**src/rtl/cpu_pkg.sv**
```systemverilog
// rtl/cpu_pkg.sv - shared func codes, FSM encoding and mul/div constants
package cpu_pkg;

    localparam int ITER  = 32;
    localparam int CNT_W = $clog2(ITER);

    localparam logic [5:0] FN_ADD   = 6'h20;
    localparam logic [5:0] FN_SUB   = 6'h22;
    localparam logic [5:0] FN_AND   = 6'h24;
    localparam logic [5:0] FN_OR    = 6'h25;
    localparam logic [5:0] FN_SLT   = 6'h2A;
    localparam logic [5:0] FN_MFHI  = 6'h10;
    localparam logic [5:0] FN_MFLO  = 6'h12;
    localparam logic [5:0] FN_MULT  = 6'h18;
    localparam logic [5:0] FN_MULTU = 6'h19;
    localparam logic [5:0] FN_DIV   = 6'h1A;
    localparam logic [5:0] FN_DIVU  = 6'h1B;

    typedef enum logic [1:0] {
        ST_IDLE = 2'd0,
        ST_RUN  = 2'd1,
        ST_DONE = 2'd2
    } state_t;

    // bit1 selects divide, bit0 selects signed operation
    typedef enum logic [1:0] {
        MD_MULTU = 2'b00,
        MD_MULT  = 2'b01,
        MD_DIVU  = 2'b10,
        MD_DIV   = 2'b11
    } md_kind_t;

    function automatic logic is_md_func(input logic [5:0] f);
        return (f == FN_MULT) || (f == FN_MULTU) || (f == FN_DIV) || (f == FN_DIVU);
    endfunction

    function automatic md_kind_t md_kind_of(input logic [5:0] f);
        return md_kind_t'({f[1], ~f[0]});
    endfunction

endpackage

```
**src/rtl/muldiv_iter.sv**
```systemverilog
// rtl/muldiv_iter.sv - 32-step shift-add multiplier / restoring divider
module muldiv_iter
    import cpu_pkg::*;
(
    input  logic        clk,
    input  logic        reset,
    input  logic        start,
    input  logic        step,
    input  md_kind_t    kind,
    input  logic [31:0] op_a,
    input  logic [31:0] op_b,
    output logic        done,
    output logic [31:0] hi,
    output logic [31:0] lo
);

    // acc holds {partial product, multiplier} or {remainder, quotient}
    logic [63:0]      acc;
    logic [31:0]      opnd;
    logic             is_div;
    logic             neg_main;
    logic             neg_rem;
    logic             div0;
    logic [CNT_W-1:0] cnt;

    logic        sa, sb;
    logic [31:0] ma, mb;
    logic [32:0] mul_sum;
    logic [32:0] r_sh;
    logic [32:0] div_diff;
    logic [63:0] mul_next, div_next, acc_next;
    logic [63:0] prod;
    logic [31:0] q, r;

    always_comb begin
        sa = kind[0] & op_a[31];
        sb = kind[0] & op_b[31];
        ma = sa ? -op_a : op_a;
        mb = sb ? -op_b : op_b;

        mul_sum  = {1'b0, acc[63:32]} + (acc[0] ? {1'b0, opnd} : 33'd0);
        mul_next = {mul_sum, acc[31:1]};

        r_sh     = {acc[63:32], acc[31]};
        div_diff = r_sh - {1'b0, opnd};
        div_next = div_diff[32] ? {r_sh[31:0], acc[30:0], 1'b0}
                                : {div_diff[31:0], acc[30:0], 1'b1};

        acc_next = is_div ? div_next : mul_next;

        // results reflect the step in progress so the last step can be captured directly
        prod = neg_main ? -acc_next : acc_next;
        q    = div0 ? 32'hFFFF_FFFF : (neg_main ? -acc_next[31:0] : acc_next[31:0]);
        r    = neg_rem ? -acc_next[63:32] : acc_next[63:32];
        hi   = is_div ? r : prod[63:32];
        lo   = is_div ? q : prod[31:0];
        done = (cnt == CNT_W'(ITER - 1));
    end

    always_ff @(posedge clk) begin
        if (reset) begin
            acc      <= '0;
            opnd     <= '0;
            is_div   <= 1'b0;
            neg_main <= 1'b0;
            neg_rem  <= 1'b0;
            div0     <= 1'b0;
            cnt      <= '0;
        end else if (start) begin
            acc      <= {32'd0, kind[1] ? ma : mb};
            opnd     <= kind[1] ? mb : ma;
            is_div   <= kind[1];
            neg_main <= sa ^ sb;
            neg_rem  <= sa;
            div0     <= (op_b == 32'd0);
            cnt      <= '0;
        end else if (step) begin
            acc <= acc_next;
            cnt <= cnt + 1'b1;
        end
    end

endmodule

```
**src/rtl/ex_muldiv_stage.sv**
```systemverilog
// rtl/ex_muldiv_stage.sv - EX stage ALU with iterative mul/div and HI/LO
module ex_muldiv_stage
    import cpu_pkg::*;
(
    input  logic        clk,
    input  logic        reset,
    input  logic        power,
    input  logic        flush,
    input  logic [7:0]  control,
    input  logic [5:0]  func,
    input  logic [31:0] read1,
    input  logic [31:0] read2,
    input  logic [31:0] imm,
    output logic [31:0] result,
    output logic [31:0] hi,
    output logic [31:0] lo,
    output logic        stall,
    output logic        busy
);

    state_t      state;
    logic        stall_hold;
    logic [31:0] opb;
    logic        rtype;
    logic        md_op;
    logic        issue;
    logic        iter_step;
    logic        iter_done;
    logic [31:0] iter_hi, iter_lo;
    logic        stall_now;
    logic        unused_ctrl;

    assign unused_ctrl = ^{control[7:3], control[1]};

    assign opb       = control[0] ? imm : read2;
    assign rtype     = control[2];
    assign md_op     = rtype && is_md_func(func);
    assign issue     = (state == ST_IDLE) && power && !flush && md_op;
    assign iter_step = (state == ST_RUN) && power && !flush;
    assign stall_now = issue || (state == ST_RUN);
    // with power off nothing advances, so the last observed stall is replayed
    assign stall     = power ? stall_now : stall_hold;
    assign busy      = (state == ST_RUN);

    always_comb begin
        result = 32'd0;
        if (!rtype) begin
            result = read1 + opb;
        end else begin
            case (func)
                FN_ADD:  result = read1 + opb;
                FN_SUB:  result = read1 - opb;
                FN_AND:  result = read1 & opb;
                FN_OR:   result = read1 | opb;
                FN_SLT:  result = {31'd0, $signed(read1) < $signed(opb)};
                FN_MFHI: result = hi;
                FN_MFLO: result = lo;
                default: result = 32'd0;
            endcase
        end
    end

    muldiv_iter u_iter (
        .clk   (clk),
        .reset (reset),
        .start (issue),
        .step  (iter_step),
        .kind  (md_kind_of(func)),
        .op_a  (read1),
        .op_b  (opb),
        .done  (iter_done),
        .hi    (iter_hi),
        .lo    (iter_lo)
    );

    always_ff @(posedge clk) begin
        if (reset) begin
            state      <= ST_IDLE;
            hi         <= 32'd0;
            lo         <= 32'd0;
            stall_hold <= 1'b0;
        end else if (power) begin
            stall_hold <= stall_now;
            case (state)
                ST_IDLE: if (issue) state <= ST_RUN;
                ST_RUN: begin
                    if (flush) begin
                        state <= ST_IDLE;
                    end else if (iter_done) begin
                        hi    <= iter_hi;
                        lo    <= iter_lo;
                        state <= ST_DONE;
                    end
                end
                // the instruction leaves the stage here; it must not be issued again
                ST_DONE: state <= ST_IDLE;
                default: state <= ST_IDLE;
            endcase
        end
    end

endmodule

```
**config.mk**
```make
export PLATFORM = ihp-sg13g2
export DESIGN_NAME = ex_muldiv_stage
export DESIGN_NICKNAME = d
export VERILOG_FILES = /design/src/rtl/cpu_pkg.sv /design/src/rtl/muldiv_iter.sv /design/src/rtl/ex_muldiv_stage.sv
export SDC_FILE = /design/constraint.sdc
export NUM_CORES = 1
export LEC_CHECK = 0
export ABC_AREA = 1
export BUFFER_PORTS_ARGS = -buffer_cell sg13g2_buf_2
export CORE_MARGIN = 18
export CORE_UTILIZATION = 55
export CTS_BUF_LIST = sg13g2_buf_8
export DETAILED_ROUTE_END_ITERATION = 10
export PLACE_DENSITY_LB_ADDON = 0.08
export SLEW_MARGIN = 40
export SYNTH_ARGS = -nofsm -noshare
export SYNTH_HDL_FRONTEND = slang
export SYNTH_SLANG_ARGS = --single-unit
```
**constraint.sdc**
```tcl
create_clock -name clk -period 3.8 [get_ports clk]
set_input_delay 0.19 -clock clk [delete_from_list [all_inputs] [get_ports clk]]
set_output_delay 0.19 -clock clk [all_outputs]
set_load 0.01 [all_outputs]
```
Word level (Yosys, flattened, before mapping)
Index checks and enable logic that the tools add are counted.
{ "word_totals": {"regBits": 172, "inputBits": 114, "wordCells": 85} }
{ "op_classes": {"addsub": 10, "n_lt_le_gt_ge": 1, "eq_ne": 15, "n_mux": 23, "bitwise": 7, "n_reduce_logical": 17} }
{ "op_table": {"columns": ["cell", "count"], "rows": [
  ["2-to-1 mux 32 bit", 14],
  ["one-hot mux 32 bit (7 select lines)", 1],
  ["2-to-1 mux 64 bit", 3],
  ["negation 32 bit", 4],
  ["negation 64 bit", 1],
  ["== test 6 x 5 -> 1 bit, second input constant", 6],
  ["adder 32 x 32 -> 33 bit", 1],
  ["subtractor 33 x 32 -> 33 bit", 1],
  ["adder 32 bit", 1],
  ["AND 32 bit", 1],
  ["logical NOT 32 bit", 1],
  ["< comparator 32 bit", 1],
  ["bitwise OR 32 bit", 1],
  ["subtractor 32 bit", 1],
  ["== test 6 bit, second input constant", 5],
  ["logical AND 1 bit", 6],
  ["2-to-1 mux 2 bit", 3],
  ["adder 5 x 1 -> 5 bit, second input constant", 1],
  ["== test 5 bit, second input constant", 1],
  ["logical OR 1 bit", 4],
  ["one-hot mux 2 bit (2 select lines)", 1],
  ["AND reduction 4 bit", 1],
  ["inequality test 3 x 2 -> 1 bit, second input constant", 1],
  ["AND reduction 3 bit", 1],
  ["10 further kinds", 12]
]} }

Logic depth before layout (Yosys ltp)
Gate-level depths: netlist (run 1).
{ "depth": {"ltp_word": 8, "ltp_mapped": 55, "depth_no_buf": 53} }

Cells and area by module
A second synthesis (run 1) with hierarchy kept.
{ "hier_totals": {"hier_cells": 3153, "area_unflattened_um2": 34649.7} }
{ "modules_own_cells": {"columns": ["module", "n_inst", "cells_per_inst", "area_each_um2", "seq_area_each_um2"], "rows": [
  ["muldiv_iter", 1, 2016, 22537.9, 5143.8],
  ["ex_muldiv_stage", 1, 1137, 12111.8, 3282.2]
]} }

Worst setup path before layout (run 1)
Ideal clock, no wire load.
{ "synth_timing": {"path_type": "flip-flop to flip-flop", "startpoint": "reg u_iter.acc[32]", "endpoint": "reg hi[17]", "arrival_time_ns": 3.298, "slack_ns": 0.378, "stages_incl_launch_ff": 54, "n_path_buf": 3, "synth_period_minus_slack_ns": 3.422, "path_cell_list": "dfrbpq_1 -> buf_16 -> inv_8 -> nor2_2 -> inv_2 -> o21ai_1 -> nand2_2 -> nand2_2 -> nand3_1 -> nand2_2 -> nand3_1 -> nand2_2 -> nand3_1 -> nand2_2 -> nand3_1 -> nand2_2 -> nand2_2 -> nand2_2 -> [18 not listed] -> nand2_2 -> xnor2_1 -> nor2_1 -> buf_4 -> nand2_1 -> nor2b_1 -> nand2_1 -> nor2_2 -> nand3_1 -> nand2_1 -> nand2_1 -> nor2b_1 -> buf_2 -> nand2_1 -> nand2_1 -> nand2_1 -> xnor2_1 -> a21oi_1"} }
{ "synth_via": {"elab_chain_cells": 6, "word_cells_on_any_way": 9, "cone_classes": "add/sub (4); mux (5)"} }
{ "synth_rtl": {"columns": ["element", "line", "source"], "rows": [
  ["start, declared", "muldiv_iter.sv:18", "logic [63:0] acc;"],
  ["start signal, assigned", "muldiv_iter.sv:70", "acc <= {32'd0, kind[1] ? ma : mb};"],
  ["start signal, assigned", "muldiv_iter.sv:78", "acc <= acc_next;"],
  ["subtractor 33 x 32 -> 33 bit", "muldiv_iter.sv:45", "div_diff = r_sh - {1'b0, opnd};"],
  ["2-to-1 mux 64 bit", "muldiv_iter.sv:46", "div_next = div_diff[32] ? {r_sh[31:0], acc[30:0], 1'b0}"],
  ["2-to-1 mux 64 bit (*)", "muldiv_iter.sv:49", "acc_next = is_div ? div_next : mul_next;"],
  ["negation 64 bit / negation 32 bit (equally long branches)", "muldiv_iter.sv:52, muldiv_iter.sv:54", null],
  ["2-to-1 mux 64 bit / 2-to-1 mux 32 bit (equally long branches)", "muldiv_iter.sv:52, muldiv_iter.sv:54", null],
  ["2-to-1 mux 32 bit (*)", "muldiv_iter.sv:55", "hi = is_div ? r : prod[63:32];"],
  ["end signal, assigned", "ex_muldiv_stage.sv:90", "hi <= iter_hi;"],
  ["end, declared", "ex_muldiv_stage.sv:15", "output logic [31:0] hi,"]
]} }
Every way passes the cells marked *; elsewhere a longest branch is shown, timed or not.
A chain may end at the register's enable or synchronous reset.

Worst setup path after layout (run 1)
{ "layout_timing": {"startpoint": "in control[0]", "endpoint": "out result[30]"} }
{ "layout_via": {"elab_chain_cells": 4, "word_cells_on_any_way": 7, "cone_classes": "add/sub (2); mux (3); bitwise (2)"} }
{ "layout_rtl": {"columns": ["element", "line", "source"], "rows": [
  ["start, declared", "ex_muldiv_stage.sv:9", "input logic [7:0] control,"],
  ["2-to-1 mux 32 bit (*)", "ex_muldiv_stage.sv:35", "assign opb = control[0] ? imm : read2;"],
  ["subtractor 32 bit (tied with other cells)", "ex_muldiv_stage.sv:52", "FN_SUB: result = read1 - opb;"],
  ["one-hot mux 32 bit (7 select lines)", "ex_muldiv_stage.sv:50", "case (func)"],
  ["2-to-1 mux 32 bit (*)", "ex_muldiv_stage.sv:47", "if (!rtype) begin"],
  ["end, declared", "ex_muldiv_stage.sv:14", "output logic [31:0] result,"]
]} }
Marked as above.

==> flow_metrics.env, run 1 <==
export IMPL_io_buffer_count=205
export IMPL_dr_pass1_iters=5
export IMPL_diodes=0
export IMPL_ir_drop_uv=15300
export IMPL_synthDistinctLibCells=39
export IMPL_finalWirelength_mm=113
export IMPL_crit_required_ps=3610
export IMPL_seq_area_frac_synth_pct=23.4
export IMPL_syn_avg_cell_area_sq_um=11.4
export IMPL_slew_violations=0
export IMPL_rrSetupSlack_ps=-340
export IMPL_pwr_density_cell_nw_per_um2=112
export IMPL_layout_setup_ws_ps=-346
export IMPL_critPathLaunch="control[0]"
export IMPL_maxCapViolations=0
export IMPL_pre_cts_ws_ps=-260
export IMPL_power_leakage_nw=1490
export IMPL_gp_congestion=0.562
export IMPL_critPathLaunchType="input pin"
export IMPL_vias=25834
export IMPL_clock_sinks=172
export IMPL_viasPerCell=6.12
export IMPL_fin_setup_tns_ps=-8120
export IMPL_syn_to_final_growth_pct=23.2
export IMPL_worstMarginPinSlew_ps=586
export IMPL_core_sq_um=64700
export IMPL_path_clk_slew_ps=30
export IMPL_post_route_min_period_ps=4150
export IMPL_grt_pass1_wl_mm=167
export IMPL_core_rowCount=67
export IMPL_max_stage_delay_ps=170
export IMPL_grt_setup_unrepaired="yes"
export IMPL_cts_buffers=49
export IMPL_dp_hpwl_mm=86.3
export IMPL_clk_latency_ps=320
export IMPL_grt_antenna_before_repair=0
export IMPL_global_route_usage_total_pct=16.8
export IMPL_metal4_length_mm=12.2
export IMPL_ys_flop_type="dfrbpq_1"
export IMPL_drt_metal2_wl_mm=50.4
export IMPL_path_class="in2out"
export IMPL_setup_viol=40
export IMPL_postRouteAntennaNets=0
export IMPL_arrival_ps=3960
export IMPL_cts_tree="done"
export IMPL_violations="fanout limit, setup timing"
export IMPL_r2r_cells=55
export IMPL_end_kind="primary output"
export IMPL_grt_pass1_vias=24188
export IMPL_drv_fanout=1
export IMPL_timing_slew_headroom_pct=76.6
export IMPL_final_nets=4326
export IMPL_whs_path_depth=3
export IMPL_netlist_area_sq_um=36000
export IMPL_taps=0
export IMPL_status="complete, but fails checks"
export IMPL_cts_root_buf="buf_8"
export IMPL_clk_path_buf_depth=3
export IMPL_cts_max_level=5
export IMPL_fillers=3567
export IMPL_grt_overflow=0
export IMPL_hold_path_class="in2reg"
export IMPL_synth_warnings=1
export IMPL_dieHeight_um=292
export IMPL_grt_start_max_net_pins=17
export IMPL_metal3_length_mm=49.7
export IMPL_worst_hold_path_endpoint="stall_hold"
export IMPL_fin_worst_skew_ps=11.5
export IMPL_drive_gt1_share_pct=18.4
export IMPL_wl_per_cell_um=26.7
export IMPL_die_x_um=292
export IMPL_clock_fmax_ghz=0.241
export IMPL_rr_startpoint="u_iter.acc[32]"
export IMPL_netlist_instances=3159
export IMPL_drtIter0Drc=2195
export IMPL_path_common_cell="nand3_1"
export IMPL_hold_viol=0
export IMPL_cp_slowest_cell="o21ai_1"
export IMPL_post_route_drc_count=0
export IMPL_worstHoldStart="power"
export IMPL_crit_fanout=4
export IMPL_start_util_pct=55.6
export IMPL_period_share_pct=109
export IMPL_ys_ff_latch=172
export IMPL_ios=212
export IMPL_timing_rr_end="hi[30]"
export IMPL_fp_dieArea_sq_um=85100
==> metrics by stage <==
stage / instances / instance area (sq um) / power [W] / hold slack [ps] / util (%)
after floorplan: 3330 / 37200 / 0.00301 / 284 / -
after global placement: 3788 / 39300 / 0.00324 / 301 / 60.7
after detailed placement: 3788 / 39300 / 0.00325 / 307 / 60.7
after CTS: 4186 / 43200 / 0.00486 / 4.24 / 66.9
after global routing: 4222 / 44300 / 0.00513 / 134 / 68.5
final: 4222 / 44300 / 0.00496 / 144 / 68.5
==> cell usage in the layout, fill, tap and decap left out, types with 8 or more instances in the layout <==
cell / instances
buf_1: 751
nor2b_1: 37
nand2_1: 440
a21o_1: 15
nor2_1: 307
nand2b_1: 64
nor2_2: 80
a22oi_1: 57
buf_2: 257
nand3_1: 173
nor2b_2: 14
buf_8: 64
xor2_1: 11
a21oi_2: 60
xnor2_1: 118
a21oi_1: 314
inv_1: 354
nand2_2: 185
o21ai_1: 286
and3_1: 9
nor3_2: 19
buf_4: 8
nand4_1: 21
tiehi: 172
a221oi_1: 63
and2_1: 8
nor3_1: 48
inv_2: 60
dfrbpq_1: 165
nand3b_1: 29
==> state kept, by name, indices dropped and copies added, names as in the netlist <==
name	count
u_iter.acc	64
hi	32
lo	32
u_iter.opnd	32
u_iter.cnt	5
state	2
stall_hold	1
u_iter.div0	1
u_iter.is_div	1
u_iter.neg_main	1
u_iter.neg_rem	1
==> Yosys cell counts, drive strengths merged (15+ instances only) <==
library cell  instances  share of area [%]
dfrbpq              172                 23
nand2               625                 14
buf                 203                9.1
nor2b                51                1.3
nand2b               68                1.8
o21ai               286                7.2
inv                 414                6.8
nor2                387                8.3
a221oi               63                2.5
xnor2               118                4.8
a21oi               374                9.8
a22oi                57                1.7
nand3b               29                1.0
nand3               173                4.4
a21o                 15               0.53
nand4                21               0.64
nor3                 67                1.8
==> area by class of cell <==
cell class | count | area, sq um | share of cell area (%)
clock inverters | 12 | 65.3 | 0.147
inverters | 414 | 2480 | 5.60
repair buffers | 1034 | 8360 | 18.9
multi-input cells | 2369 | 22600 | 50.9
tie cells | 172 | 1250 | 2.82
clock buffers | 49 | 1160 | 2.61
flip-flops and latches | 172 | 8440 | 19.0
==> power breakdown <==
group	internal [W]	switching (W)	total (W)
clock network	0.000954	0.000580	0.00154
logic	0.000372	0.000589	0.000961
registers	0.00246	0.00000582	0.00247
total	0.00379	0.00117	0.00496
==> critical path, delay by kind of cell <==
kind	cells	cell delay [ps]
AO/OA/AOI/OAI	13	1460
AND/OR/NAND/NOR	20	1770
buffers and inverters	6	520
==> logic make-up after synthesis <==
kind of cell,count (synthesis),share of synthesized area (%)
AOI/OAI and AO/OA,795,21.8
DFF,172,23.4
other,1,0.0202
buffers and inverters,617,15.9
xor gates and xnor gates,129,5.21
and+or+nand+nor,1445,33.7
==> worst max path at each step <==
stage	to	slack (ps)	cells past startpoint
CTS	result[30]	-80	39
global placement	hi[15]	-230	50
detailed placement	hi[15]	-260	50
global route	hi[30]	-580	55
finish	result[30]	-350	39
floorplan	hi[17]	380	53
==> what timing repair did <==
| item | in CTS | in global routing |
|---|---|---|
| resized for setup | 76 | 186 |
| pin swaps | 50 | 151 |
| setup buffers | 340 | 116 |
| hold endpoints to repair | 0 | 3 |
| hold buffers | 0 | 1 |
| setup endpoints to repair | 34 | 65 |
==> routing by layer <==
layer   vias up  track usage, %  share of wire [%]
Metal5        -          0.0646               0.52
Metal4       56            2.84                 11
Metal3     1653            26.7                 44
Metal2    11741            39.2                 45
Metal1    12384               -                  -
(Power assumes the default switching activity.)
==> run 2: changes to the inputs <==
Settings changed: CORE_ASPECT_RATIO from default to 0.9, SETUP_SLACK_MARGIN from default to 0.5.
==> run 2 against run 1 <==
  * The flow still finishes with violations (fanout limit, setup timing)
  * Clock power is essentially flat
  * Flip-flop and latch count unchanged
  * Sequential share of layout area down 1.8 points
  * Design area increased by 10%
  * Worst setup slack got worse by 590 ps
  * Sequential power barely moved
  * Non-clock buffer count rose by 460
  * Largest cell class unchanged
==> flow_metrics.env, run 2 (synthesis results as in run 1) <==
export IMPL_status="complete, but fails checks"
export IMPL_violations="fanout limit, setup timing"
export IMPL_worst_hold_slack_ps=59.7
export IMPL_path_common_cell="buf_1"
export IMPL_metal3_length_mm=50.7
export IMPL_rrSetupSlack_ps=-650
export IMPL_fin_setup_tns_ps=-30120
export IMPL_maxCapViolations=0
export IMPL_die_x_um=306
export IMPL_dieHeight_um=279
export IMPL_arrival_ps=4550
export IMPL_drt_metal2_wl_mm=56.0
export IMPL_ir_drop_uv=3670
export IMPL_ios=212
export IMPL_hold_buffers=0
export IMPL_core_sq_um=64100
export IMPL_period_share_pct=125
export IMPL_drtIter0Drc=2865
export IMPL_r2r_cells=56
export IMPL_crit_required_ps=3610
export IMPL_slew_violations=0
export IMPL_grt_start_max_net_pins=17
export IMPL_fin_worst_skew_ps=17.9
export IMPL_taps=0
export IMPL_worst_path_stages=55
export IMPL_path_clk_slew_ps=30
export IMPL_pwr_density_cell_nw_per_um2=108
export IMPL_global_route_usage_total_pct=17.5
export IMPL_max_stage_delay_ps=190
export IMPL_fin_cells=4683
export IMPL_power_leakage_nw=1300
export IMPL_clk_latency_ps=330
export IMPL_hold_viol=0
export IMPL_dp_hpwl_mm=85.3
export IMPL_vias=29092
export IMPL_critPathLaunchType="input pin"
export IMPL_cp_slowest_cell="o21ai_1"
export IMPL_post_route_drc_count=0
export IMPL_setup_viol=66
export IMPL_layout_common_cells="buf_1 (1043), nand2_1 (416), buf_2 (396)"
export IMPL_postRouteAntennaNets=0
export IMPL_wl_per_cell_um=27.5
export IMPL_clock_fmax_ghz=0.211
export IMPL_mostFrequentLayoutCell="buf_1"
export IMPL_topRoutingLayerUsed="Metal5"
export IMPL_finalWirelength_mm=129
export IMPL_drive_gt1_share_pct=22.2
export IMPL_io_buffer_count=205
export IMPL_cts_root_buf="buf_8"
export IMPL_final_nets=4786
export IMPL_cts_tree="done"
export IMPL_layout_setup_ws_ps=-937
export IMPL_fp_dieArea_sq_um=85100
export IMPL_grt_pass1_vias=25601
export IMPL_path_class="in2out"
export IMPL_dr_pass1_iters=5
export IMPL_grt_pass1_wl_mm=175
export IMPL_post_route_min_period_ps=4740
export IMPL_grt_overflow=0
export IMPL_timing_slew_headroom_pct=72.0
export IMPL_metal4_length_mm=20.9
export IMPL_worstMarginPinSlew_ps=701
export IMPL_cp_top_family="buffers and inverters"
export IMPL_core_rowCount=63
export IMPL_viasPerCell=6.21
export IMPL_grt_setup_unrepaired="yes"
export IMPL_drv_fanout=1
export IMPL_cts_max_level=5
export IMPL_gp_congestion=0.595
export IMPL_end_kind="primary output"
export IMPL_hold_path_class="in2reg"
export IMPL_pre_cts_ws_ps=-221
export IMPL_crit_fanout=3
export IMPL_whs_path_depth=2
export IMPL_clk_path_buf_depth=3
export IMPL_clock_sinks=172
export IMPL_top_register="u_iter.acc"
export IMPL_grt_antenna_before_repair=0
export IMPL_start_util_pct=56.1
export IMPL_cts_buffers=49
export IMPL_largest_reg_flops=64
export IMPL_path_buf_inv=42
export IMPL_syn_to_final_growth_pct=35.8
export IMPL_dp_cells=3769
export IMPL_diodes=0
export IMPL_power_w=0.00530
[run 2: repair_timing]
| action | 4_1_cts | 5_1_grt |
|---|---|---|
| pin swaps | 95 | 128 |
| setup buffers | 629 | 223 |
| setup endpoints to repair | 76 | 135 |
| gates resized for setup | 161 | 351 |
| endpoints found under the hold margin | 0 | 0 |
[run 2: power by group]
part / internal (W) / switching, W
registers: 0.00246 / 0.00000574
logic: 0.000550 / 0.000727
clock network: 0.000955 / 0.000601
total: 0.00397 / 0.00133
[run 2: layout make-up]
cell class	instances	area [sq um]
multi-input combinational	2369	22900
fill	2940	15300
timing repair buffer	1494	12500
sequential	172	8440
inverter	414	2550
tie	172	1250
clock buffer	49	1160
clock inverter	13	70.8
[run 2: worst paths after layout]
check            startpoint   endpoint
max reg2reg  u_iter.acc[32]     hi[19]
min reg2reg        state[1]   state[1]
min                   reset      hi[0]
max                read2[1]  result[4]
[run 2: worst reg2reg max path, delay by kind of cell (launching register included)]
family          cells  stage delay, ps
simple gates       23            1860
xor+xnor            1              60
buf+inv            30            2020
compound gates      2             140
flops               1             230
[run 2: per-layer routing]
| layer | track usage [%] | up-vias |
|---|---|---|
| Metal1 | - | 13316 |
| Metal2 | 42.2 | 13027 |
| Metal3 | 26.4 | 2586 |
| Metal4 | 3.19 | 163 |
| Metal5 | 0.124 | - |
[run 2: per-stage QoR]
stage / util [%] / area [sq um]
floorplan: - / 37400
global placement: 61.3 / 39300
detailed placement: 61.3 / 39300
CTS: 71.6 / 45900
global route: 76.2 / 48900
finish: 76.2 / 48900
